$ cat config.mk
export PLATFORM = ihp-sg13g2
export DESIGN_NAME = four_12_12_delta
export DESIGN_NICKNAME = d
export VERILOG_FILES = /design/src/rtl/four_12_12_delta_pkg.sv /design/src/rtl/four_12_12_delta_buf.sv /design/src/rtl/four_12_12_delta.sv
export SDC_FILE = /design/constraint.sdc
export NUM_CORES = 1
export LEC_CHECK = 0
export BUFFER_PORTS_ARGS = -buffer_cell sg13g2_buf_4
export CELL_PAD_IN_SITES_DETAIL_PLACEMENT = 1
export CELL_PAD_IN_SITES_GLOBAL_PLACEMENT = 1
export CORE_MARGIN = 25
export CORE_UTILIZATION = 30
export DETAILED_ROUTE_END_ITERATION = 10
export PLACE_DENSITY_LB_ADDON = 0.25
export SLEW_MARGIN = 30
export SYNTH_ARGS = -nofsm -noshare
export SYNTH_HDL_FRONTEND = slang
export SYNTH_SLANG_ARGS = --single-unit
$ cat constraint.sdc
create_clock -name clk -period 3.5 [get_ports clk]
set_input_delay 0.525 -clock clk [delete_from_list [all_inputs] [get_ports clk]]
set_output_delay 0.525 -clock clk [all_outputs]
set_load 0.005 [all_outputs]
$ cat src/rtl/four_12_12_delta_pkg.sv
// four_12_12_delta_pkg: shared float_24_8 type and format limits for the delta stage.
package four_12_12_delta_pkg;
  typedef struct packed {
    logic signed [23:0] man;
    logic signed [7:0]  exp;
  } float_24_8;
  localparam logic [23:0] FLOAT_MAN_MAX = 24'h7FFFFF;
  localparam logic [23:0] FLOAT_MAN_MIN = 24'h800000;
  localparam logic [7:0]  FLOAT_EXP_MAX = 8'h7F;
  localparam logic [7:0]  FLOAT_EXP_MIN = 8'h80;
endpackage

$ cat src/rtl/four_12_12_delta_buf.sv
// four_12_12_delta_buf: 2-entry valid/ready buffer, ready driven from the registered count.
// Ports: clk, reset (async active-low), in_data/in_vld/in_rdy (push side),
//        out_data/out_vld/out_rdy (pop side, head entry held stable while stalled).
module four_12_12_delta_buf (
  input  logic        clk,
  input  logic        reset,
  input  logic [32:0] in_data,
  input  logic        in_vld,
  output logic        in_rdy,
  output logic [32:0] out_data,
  output logic        out_vld,
  input  logic        out_rdy
);
  logic [32:0] e0_q, e0_d, e1_q, e1_d;
  logic [1:0]  cnt_q, cnt_d;
  logic        push, pop;
  assign in_rdy   = cnt_q != 2'd2;
  assign out_vld  = cnt_q != 2'd0;
  assign out_data = e0_q;
  assign push     = in_vld & in_rdy;
  assign pop      = out_vld & out_rdy;
  // Head refills from the second slot when full, otherwise straight from the input.
  always_comb begin
    e0_d  = (pop && cnt_q == 2'd2) ? e1_q : (push && (cnt_q == 2'd0 || pop)) ? in_data : e0_q;
    e1_d  = (push && !pop && cnt_q == 2'd1) ? in_data : e1_q;
    cnt_d = cnt_q + {1'b0, push} - {1'b0, pop};
  end
  always_ff @(posedge clk or negedge reset) begin
    if (!reset) begin
      e0_q  <= '0;
      e1_q  <= '0;
      cnt_q <= '0;
    end else begin
      e0_q  <= e0_d;
      e1_q  <= e1_d;
      cnt_q <= cnt_d;
    end
  end
endmodule

$ cat src/rtl/four_12_12_delta.sv
// four_12_12_delta: power-of-two learning-rate scaling of the stage-3 error stream into stage_3_delta.
// Ports: clk, reset (async active-low); stage_3_error/_fst/_vld/_rdy input stream; lr_shift
//        (signed, sampled on fst beats); stage_3_delta/_fst/_vld/_rdy output stream; frame_count,
//        sample_count, last_frame_len statistics; sat_flag sticky overflow; clip_count with
//        FOUR_12_12_DELTA_CLIP_EN (optional exponent clip to CLIP_EXP).
module four_12_12_delta
  import four_12_12_delta_pkg::*;
#(
  parameter int CNT_W = 16
`ifdef FOUR_12_12_DELTA_CLIP_EN
  , parameter int CLIP_EXP = 0
`endif
) (
  input  logic             clk,
  input  logic             reset,
  input  logic [31:0]      stage_3_error,
  input  logic             stage_3_error_fst,
  input  logic             stage_3_error_vld,
  output logic             stage_3_error_rdy,
  input  logic [7:0]       lr_shift,
  output logic [31:0]      stage_3_delta,
  output logic             stage_3_delta_fst,
  output logic             stage_3_delta_vld,
  input  logic             stage_3_delta_rdy,
  output logic [CNT_W-1:0] frame_count,
  output logic [CNT_W-1:0] sample_count,
  output logic [CNT_W-1:0] last_frame_len,
  output logic             sat_flag
`ifdef FOUR_12_12_DELTA_CLIP_EN
  , output logic [CNT_W-1:0] clip_count
`endif
);
  float_24_8         in_f, sc, res;
  logic [7:0]        shift_q, shift_d, sh;
  logic signed [8:0] s;
  logic              ovf, unf, acc, sat_q, sat_d;
  logic [CNT_W-1:0]  frame_q, frame_d, sample_q, sample_d, last_q, last_d;
  logic [32:0]       out_data;
  assign in_f = stage_3_error;
  assign acc  = stage_3_error_vld & stage_3_error_rdy;
  assign sh   = stage_3_error_fst ? lr_shift : shift_q;
  // Sign-extended 9-bit sum so exponent overflow and underflow are both visible.
  assign s    = $signed({in_f.exp[7], in_f.exp}) + $signed({sh[7], sh});
  assign ovf  = in_f.man != '0 && s > $signed({FLOAT_EXP_MAX[7], FLOAT_EXP_MAX});
  assign unf  = s < $signed({FLOAT_EXP_MIN[7], FLOAT_EXP_MIN});
  always_comb begin
    sc = (in_f.man == '0 || unf) ? '0
       : ovf ? {(in_f.man[23] ? FLOAT_MAN_MIN : FLOAT_MAN_MAX), FLOAT_EXP_MAX}
       : {in_f.man, s[7:0]};
  end
`ifdef FOUR_12_12_DELTA_CLIP_EN
  localparam logic signed [7:0] CLIP_E = CLIP_EXP[7:0];
  logic             clip;
  logic [CNT_W-1:0] clip_q, clip_d;
  assign clip = sc.exp > CLIP_E;
  assign res  = clip ? {(sc.man[23] ? FLOAT_MAN_MIN : FLOAT_MAN_MAX), CLIP_E} : sc;
  assign clip_d = (acc && clip && !(&clip_q)) ? clip_q + 1'b1 : clip_q;
  assign clip_count = clip_q;
  always_ff @(posedge clk or negedge reset) begin
    if (!reset) clip_q <= '0;
    else        clip_q <= clip_d;
  end
`else
  assign res = sc;
`endif
  always_comb begin
    shift_d  = (acc && stage_3_error_fst) ? lr_shift : shift_q;
    sat_d    = sat_q | (acc & ovf);
    frame_d  = (acc && stage_3_error_fst && !(&frame_q)) ? frame_q + 1'b1 : frame_q;
    last_d   = (acc && stage_3_error_fst && frame_q != '0) ? sample_q : last_q;
    sample_d = !acc ? sample_q : stage_3_error_fst ? CNT_W'(1) : (&sample_q) ? sample_q : sample_q + 1'b1;
  end
  always_ff @(posedge clk or negedge reset) begin
    if (!reset) begin
      shift_q  <= '0;
      sat_q    <= 1'b0;
      frame_q  <= '0;
      sample_q <= '0;
      last_q   <= '0;
    end else begin
      shift_q  <= shift_d;
      sat_q    <= sat_d;
      frame_q  <= frame_d;
      sample_q <= sample_d;
      last_q   <= last_d;
    end
  end
  assign sat_flag       = sat_q;
  assign frame_count    = frame_q;
  assign sample_count   = sample_q;
  assign last_frame_len = last_q;
  assign {stage_3_delta, stage_3_delta_fst} = out_data;
  four_12_12_delta_buf u_buf (
    .clk      (clk),
    .reset    (reset),
    .in_data  ({res, stage_3_error_fst}),
    .in_vld   (stage_3_error_vld),
    .in_rdy   (stage_3_error_rdy),
    .out_data (out_data),
    .out_vld  (stage_3_delta_vld),
    .out_rdy  (stage_3_delta_rdy)
  );
endmodule
$ cat ihp-sg13g2_excerpts/config.mk
# From ihp-sg13g2/config.mk (excerpt)
# A value set with ?= is a default, which the design's own settings replace.
export DONT_USE_CELLS += \
sg13g2_lgcp_1 \
sg13g2_sighold \
sg13g2_slgcp_1 \
sg13g2_dfrbp_2
export MIN_ROUTING_LAYER    ?= Metal2
export MAX_ROUTING_LAYER    ?= Metal5
$ cat ihp-sg13g2_excerpts/tech.lef
# From ihp-sg13g2/lef/sg13g2_tech.lef (excerpt)
LAYER Metal1
  TYPE ROUTING ;
  DIRECTION HORIZONTAL ;
  PITCH 0.42 ;
  WIDTH 0.16 ;
END Metal1
LAYER Metal2
  TYPE ROUTING ;
  DIRECTION VERTICAL ;
  PITCH 0.48 ;
  WIDTH 0.20 ;
END Metal2
LAYER Metal3
  TYPE ROUTING ;
  DIRECTION HORIZONTAL ;
  PITCH 0.42 ;
  WIDTH 0.20 ;
END Metal3
LAYER Metal4
  TYPE ROUTING ;
  DIRECTION VERTICAL ;
  PITCH 0.48 ;
  WIDTH 0.20 ;
END Metal4
LAYER Metal5
  TYPE ROUTING ;
  DIRECTION HORIZONTAL ;
  PITCH 0.42 ;
  WIDTH 0.20 ;
END Metal5
# From ihp-sg13g2/lef/sg13g2_stdcell.lef (excerpt)
SITE CoreSite
  CLASS CORE ;
  SIZE 0.48 BY 3.78 ;
END CoreSite
$ cat ihp-sg13g2_excerpts/setRC.tcl
# From ihp-sg13g2/setRC.tcl (excerpt)
# Resistance in kohm and capacitance in pF, per um of wire. Final timing uses extracted values instead.
set_layer_rc -layer Metal2 -resistance 2.53519E-03 -capacitance 1.69121E-04
set_layer_rc -layer Metal3 -resistance 1.54329E-03 -capacitance 1.82832E-04
set_layer_rc -layer Metal4 -resistance 6.31424E-04 -capacitance 1.66454E-04
set_layer_rc -layer Metal5 -resistance 6.84051E-04 -capacitance 8.57431E-05
set_wire_rc -signal -resistance 2.07259E-03 -capacitance 1.73072E-04
set_wire_rc -clock -resistance 2.48603E-03 -capacitance 1.44812E-04
$ cat ihp-sg13g2_excerpts/cells.lib
/* Excerpt of the cell library that the flow read, with its values unchanged. It holds, for a
   selection of cell families, the type with the most instances after synthesis of the first run.
   Some cells of the worst setup path after synthesis of the first run are included. Delay tables
   are given for some arcs of that path, cut to the rows and columns near its slews and loads. Of an
   arc's conditions, only those that set its delay on the path are kept. Everything else is left
   out. */
/* ihp-sg13g2/lib/sg13g2_stdcell_typ_1p20V_25C.lib */
library (sg13g2_stdcell_typ_1p20V_25C) {
  delay_model : table_lookup;
  capacitive_load_unit (1,pf);
  leakage_power_unit : "1pW";
  time_unit : "1ns";
  voltage_unit : "1V";
  input_threshold_pct_fall : 50;
  input_threshold_pct_rise : 50;
  nom_temperature : 25;
  nom_voltage : 1.2;
  output_threshold_pct_fall : 50;
  output_threshold_pct_rise : 50;
  slew_lower_threshold_pct_fall : 20;
  slew_lower_threshold_pct_rise : 20;
  slew_upper_threshold_pct_fall : 80;
  slew_upper_threshold_pct_rise : 80;
  operating_conditions (sg13g2_stdcell_typ_1p20V_25C) {
    process : 1;
    temperature : 25;
    voltage : 1.2;
  }
  lu_table_template (TIMING_DELAY_7x7ds1) {
    variable_1 : input_net_transition;
    variable_2 : total_output_net_capacitance;
  }
  cell (sg13g2_a221oi_1) {
    area : 14.5152;
    cell_leakage_power : 157.856;
    pin (Y) {
      direction : "output";
      function : "!((A1*A2)+(B1*B2)+C1)";
      timing () {
        related_pin : "A2";
        timing_sense : negative_unate;
        timing_type : combinational;
        when : "(A1 * B1 * !B2 * !C1)";
        cell_rise (TIMING_DELAY_7x7ds1) {
          index_1 ("0.0186, 0.0966, 0.174");
          index_2 ("0.001, 0.0234");
          values ( \
            "0.118621, 0.318279", \
            "0.148888, 0.349803", \
            "0.16945, 0.373222" \
          );
        }
      }
    }
    pin (A1) {
      direction : "input";
      capacitance : 0.00296655;
      rise_capacitance : 0.00294125;
      fall_capacitance : 0.00299185;
    }
    pin (A2) {
      direction : "input";
      capacitance : 0.00300247;
      rise_capacitance : 0.00305076;
      fall_capacitance : 0.00295419;
    }
    pin (B1) {
      direction : "input";
      capacitance : 0.00292453;
      rise_capacitance : 0.00291621;
      fall_capacitance : 0.00293285;
    }
    pin (B2) {
      direction : "input";
      capacitance : 0.00302059;
      rise_capacitance : 0.00308525;
      fall_capacitance : 0.00295594;
    }
    pin (C1) {
      direction : "input";
      capacitance : 0.0028559;
      rise_capacitance : 0.00293337;
      fall_capacitance : 0.00277843;
    }
  }
  cell (sg13g2_buf_1) {
    area : 7.2576;
    cell_leakage_power : 110.317;
    pin (X) {
      direction : "output";
      function : "A";
    }
    pin (A) {
      direction : "input";
      capacitance : 0.00226339;
      rise_capacitance : 0.00229273;
      fall_capacitance : 0.00223405;
    }
  }
  cell (sg13g2_buf_16) {
    area : 45.36;
    pin (X) {
      direction : "output";
      function : "A";
      timing () {
        related_pin : "A";
        timing_sense : positive_unate;
        timing_type : combinational;
        cell_fall (TIMING_DELAY_7x7ds1) {
          index_1 ("0.0186, 0.0966");
          index_2 ("0.001, 0.3744");
          values ( \
            "0.0631229, 0.12956", \
            "0.100157, 0.167888" \
          );
        }
      }
    }
    pin (A) {
      direction : "input";
      capacitance : 0.0170499;
      rise_capacitance : 0.0173358;
      fall_capacitance : 0.016764;
    }
  }
  cell (sg13g2_dfrbpq_1) {
    area : 48.9888;
    cell_leakage_power : 510.516;
    pin (Q) {
      direction : "output";
      function : "IQ";
    }
    pin (CLK) {
      direction : "input";
      capacitance : 0.00276968;
      rise_capacitance : 0.00296935;
      fall_capacitance : 0.00253673;
    }
    pin (D) {
      direction : "input";
      capacitance : 0.00141962;
      rise_capacitance : 0.00140953;
      fall_capacitance : 0.00142972;
    }
    pin (RESET_B) {
      direction : "input";
      capacitance : 0.00508666;
      rise_capacitance : 0.00509659;
      fall_capacitance : 0.00507838;
    }
    ff (IQ,IQN) {
      clear : "RESET_B'";
      clocked_on : "CLK";
      next_state : "D";
    }
  }
  cell (sg13g2_mux2_2) {
    area : 19.9584;
    pin (X) {
      direction : "output";
      function : "(!S*A0)+(S*A1)";
      timing () {
        related_pin : "S";
        timing_sense : negative_unate;
        timing_type : combinational;
        when : "(A0 * !A1)";
        cell_fall (TIMING_DELAY_7x7ds1) {
          index_1 ("0.0186, 0.0966, 0.174");
          index_2 ("0.001, 0.0468");
          values ( \
            "0.15996, 0.238554", \
            "0.193317, 0.272163", \
            "0.214624, 0.293276" \
          );
        }
      }
    }
    pin (A0) {
      direction : "input";
      capacitance : 0.00277208;
      rise_capacitance : 0.00281155;
      fall_capacitance : 0.0027326;
    }
    pin (A1) {
      direction : "input";
      capacitance : 0.00287527;
      rise_capacitance : 0.00291488;
      fall_capacitance : 0.00283566;
    }
    pin (S) {
      direction : "input";
      capacitance : 0.00504218;
      rise_capacitance : 0.0050886;
      fall_capacitance : 0.00499575;
    }
  }
  cell (sg13g2_nand2_1) {
    area : 7.2576;
    cell_leakage_power : 81.2456;
    pin (Y) {
      direction : "output";
      function : "!(A*B)";
    }
    pin (A) {
      direction : "input";
      capacitance : 0.00288593;
      rise_capacitance : 0.00292764;
      fall_capacitance : 0.00284422;
    }
    pin (B) {
      direction : "input";
      capacitance : 0.00297812;
      rise_capacitance : 0.00309603;
      fall_capacitance : 0.0028602;
    }
  }
  cell (sg13g2_nand2b_1) {
    area : 9.072;
    pin (Y) {
      direction : "output";
      function : "!(!A_N*B)";
      timing () {
        related_pin : "A_N";
        timing_sense : positive_unate;
        timing_type : combinational;
        cell_rise (TIMING_DELAY_7x7ds1) {
          index_1 ("0.0966, 0.174, 0.3294");
          index_2 ("0.001, 0.0234");
          values ( \
            "0.0854411, 0.151485", \
            "0.106475, 0.173123", \
            "0.136113, 0.205001" \
          );
        }
      }
    }
    pin (A_N) {
      direction : "input";
      capacitance : 0.00224218;
      rise_capacitance : 0.0022721;
      fall_capacitance : 0.00221226;
    }
    pin (B) {
      direction : "input";
      capacitance : 0.00302537;
      rise_capacitance : 0.00314371;
      fall_capacitance : 0.00290704;
    }
  }
  cell (sg13g2_o21ai_1) {
    area : 9.072;
    pin (Y) {
      direction : "output";
      function : "!((A1+A2)*B1)";
      timing () {
        related_pin : "A2";
        timing_sense : negative_unate;
        timing_type : combinational;
        cell_rise (TIMING_DELAY_7x7ds1) {
          index_1 ("0.0186, 0.0966");
          index_2 ("0.001, 0.0234");
          values ( \
            "0.0584838, 0.216364", \
            "0.0878974, 0.251992" \
          );
        }
      }
    }
    pin (A1) {
      direction : "input";
      capacitance : 0.00337155;
      rise_capacitance : 0.00346418;
      fall_capacitance : 0.00327892;
    }
    pin (A2) {
      direction : "input";
      capacitance : 0.0033406;
      rise_capacitance : 0.00352754;
      fall_capacitance : 0.00315366;
    }
    pin (B1) {
      direction : "input";
      capacitance : 0.00320963;
      rise_capacitance : 0.00329962;
      fall_capacitance : 0.00311964;
    }
  }
}
The excerpt's cells in the synthesized netlist of the first run --
Instances and area:
- dfrbpq_1 | number 125, total area 6123.6 um2
- nand2_1 | number 86, total area 624.2 um2
- a221oi_1 | number 71, total area 1030.6 um2
- nand2b_1 | number 50, total area 453.6 um2
- buf_1 | number 49, total area 355.6 um2
- o21ai_1 | number 36, total area 326.6 um2
- buf_16 | number 4, total area 181.4 um2
- mux2_2 | number 2, total area 39.9 um2
- other types (23) | number 315, total area 3582.0 um2
- all cells | number 738, total area 12717.5 um2

Worst setup path after synthesis of the first run, arc by arc --
No wires, ideal clock.
Launch: kind input to register, arrival at the input port 0.5250 ns
Arcs:
- buf_8 | arc A -> X, transitions rise -> rise, slew at the input 0.0000 ns, fanout 9, load capacitance 0.0388 pF, cell delay 0.0616 ns, output arrival 0.5866 ns
- mux2_2 | arc S -> X, transitions rise -> fall, slew at the input 0.0318 ns, fanout 5, load capacitance 0.0171 pF, cell delay 0.1932 ns, output arrival 0.7798 ns
- o21ai_1 | arc A2 -> Y, transitions fall -> rise, slew at the input 0.0575 ns, fanout 1, load capacitance 0.0032 pF, cell delay 0.0888 ns, output arrival 0.8686 ns
- a22oi_1 | arc B1 -> Y, transitions rise -> fall, slew at the input 0.0736 ns, fanout 4, load capacitance 0.0124 pF, cell delay 0.1092 ns, output arrival 0.9778 ns
- o21ai_1 | arc A1 -> Y, transitions fall -> rise, slew at the input 0.1012 ns, fanout 3, load capacitance 0.0091 pF, cell delay 0.1549 ns, output arrival 1.1326 ns
- a22oi_1 | arc A1 -> Y, transitions rise -> fall, slew at the input 0.1322 ns, fanout 5, load capacitance 0.0139 pF, cell delay 0.1506 ns, output arrival 1.2833 ns
- a21o_1 | arc A2 -> X, transitions fall -> fall, slew at the input 0.1193 ns, fanout 1, load capacitance 0.0036 pF, cell delay 0.1456 ns, output arrival 1.4289 ns
- buf_4 | arc A -> X, transitions fall -> fall, slew at the input 0.0302 ns, fanout 4, load capacitance 0.0274 pF, cell delay 0.0863 ns, output arrival 1.5152 ns
- buf_16 | arc A -> X, transitions fall -> fall, slew at the input 0.0359 ns, fanout 10, load capacitance 0.0803 pF, cell delay 0.0855 ns, output arrival 1.6008 ns
- buf_16 | arc A -> X, transitions fall -> fall, slew at the input 0.0314 ns, fanout 10, load capacitance 0.0295 pF, cell delay 0.0743 ns, output arrival 1.6750 ns
- a221oi_1 | arc A2 -> Y, transitions fall -> rise, slew at the input 0.0220 ns, fanout 1, load capacitance 0.0023 pF, cell delay 0.1313 ns, output arrival 1.8063 ns
- nand2b_1 | arc A_N -> Y, transitions rise -> rise, slew at the input 0.1019 ns, fanout 1, load capacitance 0.0014 pF, cell delay 0.0881 ns, output arrival 1.8944 ns
At the end point: arrival 1.8944 ns, data required time 3.3802 ns, setup slack 1.4858 ns

==> metrics.yaml, run 1 <==
power:
  clockPowerShare_pct: 34.3
  power_density_nw_per_um2: 348
  ir_worst_vdd_mv: 6.32
  combPwrFrac_pct: 18.3
  total_power_mw: 5.58
  internal_power_mw: 4.35
  p_leak_nw: 1660
  seqPwrFrac_pct: 47.4
  swShare_pct: 21.9
  p_sw_mw: 1.22
detailed_routing:
  drtIter0Drc: 317
  wl_per_cell_um: 33.2
  num_vias: 6153
  via_per_inst: 6.45
  ant_nets: 0
  metal3RoutedLength_mm: 15.3
  firstDrtPassIters: 4
  metal2Wirelength_mm: 16.2
  drc: 0
  routed_wl_mm: 31.7
  wl_metal4_um: 219
setup_path:
  rr_startpoint: "shift_q[3]$_DFFE_PN0P_"
  start_kind: "input port"
  r2r_slack_ns: 1.19
  crit_arrival_ns: 2.72
  rr_worst_depth: 11
  required_ns: 3.74
  reg2reg_to: "u_buf.out_data[30]$_DFFE_PN0P_"
  worst_setup_path_end_kind: "flop"
  critPathKind: "in2reg"
  cp_max_fo: 8
die:
  ioPinCount: 129
  chipHeight_um: 256
  tap_cells: 0
  dieArea_um2: 65500
  chipWidth_um: 256
  initial_utilization_pct: 30.3
  core_um2: 41900
  num_rows: 54
yosys:
  synth-seq-area-share_pct: 48.2
  netlist_instances: 738
  ys_top_cells_by_area: "dfrbpq_1 (48%), a221oi_1 (8.1%), nand2_1 (4.9%)"
  syn_area_per_cell_um2: 17.2
  ys_warn_count: 1
  netlist-cell-type-count: 31
  syn_nets: 783
  ys_seq_elements: 125
  synthesis.area_um2: 12700
  synth_top_cell_by_area: "dfrbpq_1"
  netlist.area_leader.share_pct: 48.2
grt:
  grt-ovfl-total: 0
  antenna_found_initial: 0
  grt_first_pass_wirelength_mm: 48.5
  grt_usage_pct: 6.43
  grt_max_degree: 17
  grt_pass1_vias: 6816
timing:
  fin_crit_sh_pct: 70.9
  tns_ns: 0
  setup_violations: 0
  hold_viol: 0
  clock.fmax_mhz: 403
  drv_fanout: 1
  maxSlewHeadroom_pct: 74.8
  slew_violations: 0
  min_period_ns: 2.48
  rsz0062_at_grt: "false"
  worst_pin_slew_ns: 0.632
  skew_ns: 0.00601
min_path:
  hold_start: "sat_flag$_DFF_PN0_"
  min_path_cells: 1
  hold_path_class: "reg2reg"
  hold_end: "sat_flag$_DFF_PN0_"
placed_design:
  place_inst: 902
  port_buffers: 128
  gp_congestion: 0.507
  placed_area_um2: 14500
  place.detailed.hpwl_mm: 25.1
finish:
  fillers: 2886
  diodes: 0
  final_cell_area_um2: 16000
  drive_above_1_share_pct: 19.1
  final_common_cell: "buf_4"
  final_cell_count_no_fill: 954
  fin_nets: 998
  final_util_pct: 38.3
  area_growth_pct: 26.2
  final_cell_mix: "buf_4 (128), dfrbpq_1 (125), buf_1 (106)"
cts:
  clk_latency_ns: 0.37
  cts_setup_buffers: 0
  cts_max_level: 5
  cts_inserted_buffers: 49
  hold_buffers: 0
  cts_root_buffer: "buf_8"
  cts-resized-gates: 0
  clk_path_buf_depth: 3
  cts_tree: "built"
  clk_pin_slew_ns: 0.02
  clock_sinks: 125
flow_run:
  cap_viol_max_count: 0
status:
  status: "finished, violations left"
  violations: "max-fanout violations"
## synth_stat cells, drive strengths merged
library cell	instances
nand3	19
nand4	6
mux2	33
a221oi	71
nand2	87
nor2b	6
xor2	10
and3	26
xnor2	23
a21o	5
nand2b	50
dfrbpq	125
buf	72
and2	23
nand3b	2
or3	1
inv	12
nor3	14
o21ai	36
nor2	32
and4	3
a22oi	37
nor4	10
a21oi	28
or2	7
## power groups by stage
stage	Combinational, mW	Clock [mW]	Sequential [mW]
final	1.02	1.91	2.64
after global routing	1.14	2.01	2.68
after CTS	1.04	1.94	2.65
after detailed placement	1.03	0	2.67
after global placement	1.03	0	2.66
after floorplan	0.608	0	2.61
## metal layers
layer / part of all wire [%] / vias up / track usage [%]
Metal5: 0 / - / 0
Metal2: 51 / 2888 / 15.0
Metal4: 0.69 / 0 / 0
Metal1: - / 3216 / -
Metal3: 48 / 49 / 11.1
## how the worst max path moves through the flow
stage                                           endpoint               from  depth (start not counted)  slack (ns)
after floorplan           u_buf.out_data[22]$_DFFE_PN0P_  stage_3_error_fst                         12        1.49
after global placement    u_buf.out_data[30]$_DFFE_PN0P_  stage_3_error_fst                         12        0.86
after detailed placement  u_buf.out_data[30]$_DFFE_PN0P_  stage_3_error_fst                         13        0.63
after CTS                 u_buf.out_data[30]$_DFFE_PN0P_  stage_3_error_fst                         13        1.02
after global routing      u_buf.out_data[30]$_DFFE_PN0P_  stage_3_error_fst                         13        0.79
final                     u_buf.out_data[30]$_DFFE_PN0P_  stage_3_error_fst                         13        1.02
## sequential cells by signal (all words and copies together), names as in the netlist
signal	flops
frame_count	16
sample_count	16
u_buf.cnt_q	2
shift_q	8
u_buf.out_data	33
sat_flag	1
last_frame_len	16
u_buf.e1_q	33
## cell type report
type	instances	area [µm²]	area share, %
clock inverters	3	16.3	0.102
multi-input cells	529	5690	35.5
flip-flops and latches	125	6120	38.2
clock buffers	49	1500	9.37
repair buffers	236	2650	16.5
inverters	12	65.3	0.407
## metrics by stage
stage	setup slack [ns]	hold WS (ns)
after floorplan	1.49	0.261
after global placement	0.855	0.273
after detailed placement	0.629	0.279
after CTS	1.02	0.285
after global routing	0.790	0.291
final	1.02	0.281
## worst max-delay path: stages
cell and delay (ns):
buf_4 0.08, buf_1 0.18, mux2_1 0.25, nand2_1 0.07, nand2_1 0.05, nor3_1 0.20
nor2_1 0.18, a221oi_1 0.54, buf_2 0.22, buf_1 0.16, buf_1 0.10, a221oi_1 0.06
nand2b_1 0.10
## kinds of logic (layout without fill, tap and decap cells)
logic type / count (synthesis) / count (layout) / share of synthesized area (%)
XOR/XNOR: 33 / 33 / 3.77
AND/OR/NAND/NOR: 286 / 286 / 19.9
AO/OA/AOI/OAI: 177 / 177 / 16.3
buffers and inverters: 84 / 300 / 7.10
flip-flops: 125 / 125 / 48.2
multiplexers: 33 / 33 / 4.74
(Power assumes the default switching activity.)
==> inputs of run 2 (changes only) <==
==> constraint.sdc (replaced) <==
create_clock -name clk -period 2.4 [get_ports clk]
set_input_delay 0.36 -clock clk [delete_from_list [all_inputs] [get_ports clk]]
set_output_delay 0.36 -clock clk [all_outputs]
set_load 0.005 [all_outputs]
==> run 2 against run 1 <==
Effect of this change: the run still ends with max-fanout violations unresolved; global-route usage rose by 0.12 points; register-to-register slack lost 1.0 ns; clock skew decreased by 0.00055 ns.
==> metrics.yaml, run 2 (synthesis results as in run 1) <==
die:
  dieArea_um2: 65500
  chipHeight_um: 256
  chipWidth_um: 256
  ioPinCount: 129
  num_rows: 54
  tap_cells: 0
  core_um2: 41900
  initial_utilization_pct: 30.3
grt:
  grt_first_pass_wirelength_mm: 49.3
  metal3_usage_pct: 11.5
  grt_max_degree: 17
  antenna_found_initial: 0
  busiest_layer: "Metal2"
  grt_pass1_vias: 6899
  grt_use_metal4_pct: 0
  grt-ovfl-total: 0
  grt_usage_pct: 6.55
  use_metal2_pct: 15.0
finish:
  multi_input_area_um2: 5690
  diodes: 0
  final_cell_mix: "buf_4 (131), dfrbpq_1 (125), buf_1 (95)"
  fillers: 2879
  final_util_pct: 38.6
  fin_nets: 1002
  area_growth_pct: 27.3
  regArea_um2: 6120
  final_cell_area_um2: 16200
  final_common_cell: "buf_4"
  drive_above_1_share_pct: 20.6
setup_path:
  max_stage_delay_ns: 0.44
  critPathTopFamily: "compound AO/OA/AOI/OAI gates"
  r2r_slack_ns: 0.17
  required_ns: 2.64
  crit_arrival_ns: 2.47
  start_kind: "flop"
  cp_num_buf_inv: 2
  critPathKind: "reg2reg"
  worst_setup_path_end_kind: "flop"
  cp_max_fo: 8
  cp_cell_sequence: "mux2_2 > o21ai_1 > a22oi_1 > o21ai_1 > a22oi_1 > a221oi_1 > buf_4 > buf_1 > a221oi_1 > nand2b_1"
  cpMaxStageDelayCell: "a221oi_1"
min_path:
  hold_path_class: "in2reg"
detailed_routing:
  firstDrtPassIters: 4
  routed_wl_mm: 32.2
  drc: 0
  via_per_inst: 6.43
  drtIter0Drc: 283
  wl_per_cell_um: 33.6
  ant_nets: 0
  num_vias: 6157
placed_design:
  pre_cts_slack_ns: -0.0893
  placed_area_um2: 14700
  gp_congestion: 0.510
  port_buffers: 128
  place.detailed.hpwl_mm: 25.2
timing:
  whs_ns: 0.174
  slew_violations: 0
  drv_fanout: 1
  hold_viol: 0
  setup_violations: 0
  fin_crit_sh_pct: 92.7
  rsz0062_at_grt: "false"
  skew_ns: 0.00546
  fin_ws_ns: 0.174
  worst_pin_slew_ns: 0.661
  maxSlewHeadroom_pct: 73.6
  min_period_ns: 2.23
  clock.fmax_mhz: 449
cts:
  clk_pin_slew_ns: 0.02
  cts-resized-gates: 0
  hold_buffers: 0
  cts_max_level: 5
  clock_sinks: 125
  cts_root_buffer: "buf_8"
  cts_tree: "built"
  cts_inserted_buffers: 49
  cts_setup_buffers: 0
  clk_path_buf_depth: 3
  clk_latency_ns: 0.37
flow_run:
  cap_viol_max_count: 0
power:
  power_density_nw_per_um2: 506
  total_power_mw: 8.19
  p_leak_nw: 1650
  ir_worst_vdd_mv: 14.7
status:
  status: "finished, violations left"
  violations: "max-fanout violations"
-- run 2: cell count changes in the layout (fill, tap and decap cells not counted) --
cell and delta:
buf_4 +3, buf_2 +7, buf_8 +5, buf_1 -11
-- run 2: through the flow --
stage	TNS, ns	std cells
2_1_floorplan	0	738
3_3_place_gp	0	906
3_5_place_dp	-1.12	906
4_1_cts	0	958
5_1_grt	0	958
6_report	0	958
-- run 2: where the power goes --
part | switching (mW) | total (mW) | internal (mW)
clock | 0.814 | 2.79 | 1.98
combinational | 0.730 | 1.54 | 0.807
sequential | 0.249 | 3.86 | 3.61
-- run 2: worst paths after layout --
path                                           endpoint                       from  cells after the start
max                          u_buf.e1_q[24]$_DFFE_PN0P_     shift_q[3]$_DFFE_PN0P_                     10
min                            u_buf.cnt_q[1]$_DFF_PN0_          stage_3_delta_rdy                      2
max reg2reg                  u_buf.e1_q[24]$_DFFE_PN0P_     shift_q[3]$_DFFE_PN0P_                     10
min reg2reg                   u_buf.e1_q[3]$_DFFE_PN0P_  u_buf.e1_q[3]$_DFFE_PN0P_                      2
max in group asynchronous    u_buf.e1_q[27]$_DFFE_PN0P_                      reset                      4
min in group asynchronous  sample_count[13]$_DFFE_PN0P_                      reset                      2
-- run 2: area by class of cell --
class | instances | area share (%)
inverters | 12 | 0.403
flip-flops and latches | 125 | 37.8
repair buffers | 240 | 17.2
clock inverters | 3 | 0.101
multi-input cells | 529 | 35.2
clock buffers | 49 | 9.29
-- run 2: routing by layer --
layer | routed length [µm] | share of wire [%]
Metal3 | 15700 | 49
Metal2 | 16300 | 51
Metal5 | 7 | 0.022
Metal4 | 129 | 0.40
-- run 2: worst register-to-register path, stage delays in order, from the launching register on --
cell and delay [ns]:
dfrbpq_1 0.18, mux2_2 0.17, o21ai_1 0.10, a22oi_1 0.15, o21ai_1 0.20, a22oi_1 0.21
a221oi_1 0.44, buf_4 0.24, buf_1 0.19, a221oi_1 0.11, nand2b_1 0.11
==> inputs of run 3 (changes only) <==
==> constraint.sdc (replaced) <==
create_clock -name clk -period 2.4 [get_ports clk]
set_input_delay 0.24 -clock clk [delete_from_list [all_inputs] [get_ports clk]]
set_output_delay 0.24 -clock clk [all_outputs]
set_load 0.005 [all_outputs]
==> run 3 against run 2 <==
Effect of this change: the flow still finishes with violations (max-fanout violations); largest power group unchanged; wire length is essentially flat; sequential share of layout area grew 0.35 points; utilization down 0.35 points; highest routed layer is now Metal4; clock skew is 0.0088 ns higher; die area stayed put; combinational power down 3%; critical path depth increased by 1.
==> metrics.yaml, run 3 (synthesis results as in run 1) <==
timing:
  setup_violations: 0
  skew_ns: 0.0143
  hold_viol: 0
  tns_ns: 0
  fin_crit_sh_pct: 85.5
  rsz0062_at_grt: "false"
  whs_ns: 0.0466
  min_period_ns: 2.05
  maxSlewHeadroom_pct: 82.9
  slew_violations: 0
  clock.fmax_mhz: 487
  drv_fanout: 1
  worst_pin_slew_ns: 0.428
cts:
  cts_root_buffer: "buf_8"
  cts_tree: "built"
  cts_max_level: 5
  clock_sinks: 125
  clk_path_buf_depth: 3
  hold_buffers: 0
  clk_latency_ns: 0.37
  cts_setup_buffers: 0
  clk_pin_slew_ns: 0.02
  cts_inserted_buffers: 49
  cts-resized-gates: 0
detailed_routing:
  wl_per_cell_um: 33.9
  firstDrtPassIters: 4
  drc: 0
  drtIter0Drc: 341
  metal2Wirelength_mm: 16.4
  via_per_inst: 6.44
  metal3RoutedLength_mm: 15.3
  routed_wl_mm: 32.2
  top_layer_used: "Metal4"
  num_vias: 6113
  ant_nets: 0
  wl_metal4_um: 458
placed_design:
  place.detailed.hpwl_mm: 25.2
  placed_area_um2: 14500
  port_buffers: 128
  gp_congestion: 0.511
die:
  chipHeight_um: 256
  chipWidth_um: 256
  ioPinCount: 129
  initial_utilization_pct: 30.3
  tap_cells: 0
  core_um2: 41900
  num_rows: 54
  dieArea_um2: 65500
grt:
  antenna_found_initial: 0
  grt_max_degree: 17
  grt-ovfl-total: 0
  grt_pass1_vias: 6802
  grt_first_pass_wirelength_mm: 48.8
  grt_usage_pct: 6.50
finish:
  fin_nets: 993
  final_cell_mix: "buf_4 (129), dfrbpq_1 (125), buf_1 (94)"
  final_common_cell: "buf_4"
  drive_above_1_share_pct: 19.9
  area_growth_pct: 26.1
  final_cell_area_um2: 16000
  diodes: 0
  fillers: 2862
status:
  status: "finished, violations left"
  violations: "max-fanout violations"
setup_path:
  max_stage_delay_ns: 0.28
  start_kind: "flop"
  cp_cell_sequence: "a22oi_1 > or3_1 > a22oi_1 > o21ai_1 > a22oi_1 > a21o_1 > buf_8 > buf_1 > buf_1 > a221oi_1 > nand2b_1"
  worst_setup_path_end_kind: "flop"
  cp_max_fo: 8
  required_ns: 2.64
  critPathKind: "reg2reg"
  critPathTopFamily: "compound AO/OA/AOI/OAI gates"
  cp_common_cell: "a22oi_1"
  cp_num_buf_inv: 3
  cpMaxStageDelayCell: "a21o_1"
  crit_arrival_ns: 2.30
power:
  power_density_nw_per_um2: 507
  ir_worst_vdd_mv: 26.7
  p_leak_nw: 1660
flow_run:
  cap_viol_max_count: 0
min_path:
  hold_path_class: "in2reg"
run 3: area by class of cell:
class | instances | area [µm²] | share of cell area [%]
clock inverter | 3 | 16.3 | 0.102
clock buffer | 49 | 1500 | 9.38
inverter | 12 | 65.3 | 0.407
sequential | 125 | 6120 | 38.2
multi-input combinational | 529 | 5690 | 35.5
timing repair buffer | 231 | 2640 | 16.5
run 3: routing by layer:
layer,global-route usage [%],vias to the layer above
Metal1,-,3195
Metal2,15.3,2851
Metal3,11.1,67
Metal4,0,0
Metal5,0,-
run 3: path summary, 6_finish.rpt:
kind | from | endpoint | slack, ns | cells past startpoint
hold / removal | stage_3_delta_rdy | u_buf.cnt_q[1]$_DFF_PN0_ | 0.05 | 2
setup / recovery | shift_q[1]$_DFFE_PN0P_ | u_buf.out_data[28]$_DFFE_PN0P_ | 0.35 | 11
setup reg to reg | shift_q[1]$_DFFE_PN0P_ | u_buf.out_data[28]$_DFFE_PN0P_ | 0.35 | 11
max in group asynchronous | reset | last_frame_len[1]$_DFFE_PN0P_ | 1.62 | 4
hold reg to reg | u_buf.e1_q[3]$_DFFE_PN0P_ | u_buf.e1_q[3]$_DFFE_PN0P_ | 0.28 | 2
min in group asynchronous | reset | u_buf.e1_q[31]$_DFFE_PN0P_ | 0.10 | 1
run 3: per-stage QoR:
stage                     std cells  setup slack (ns)  power (mW)  util, %
final                           949             0.347        8.13     38.3
after global placement          897             0.245        5.40     34.6
after detailed placement        897             0.163        5.41     34.6
after floorplan                 738             0.671        4.69        -
after global routing            949            0.0823        8.52     38.3
after CTS                       949             0.357        8.22     38.3
run 3: power by group:
part / switching (mW) / internal [mW] / total, mW
Combinational: 0.720 / 0.771 / 1.49
Clock: 0.805 / 1.98 / 2.78
Sequential: 0.246 / 3.61 / 3.85
Total: 1.77 / 6.35 / 8.13
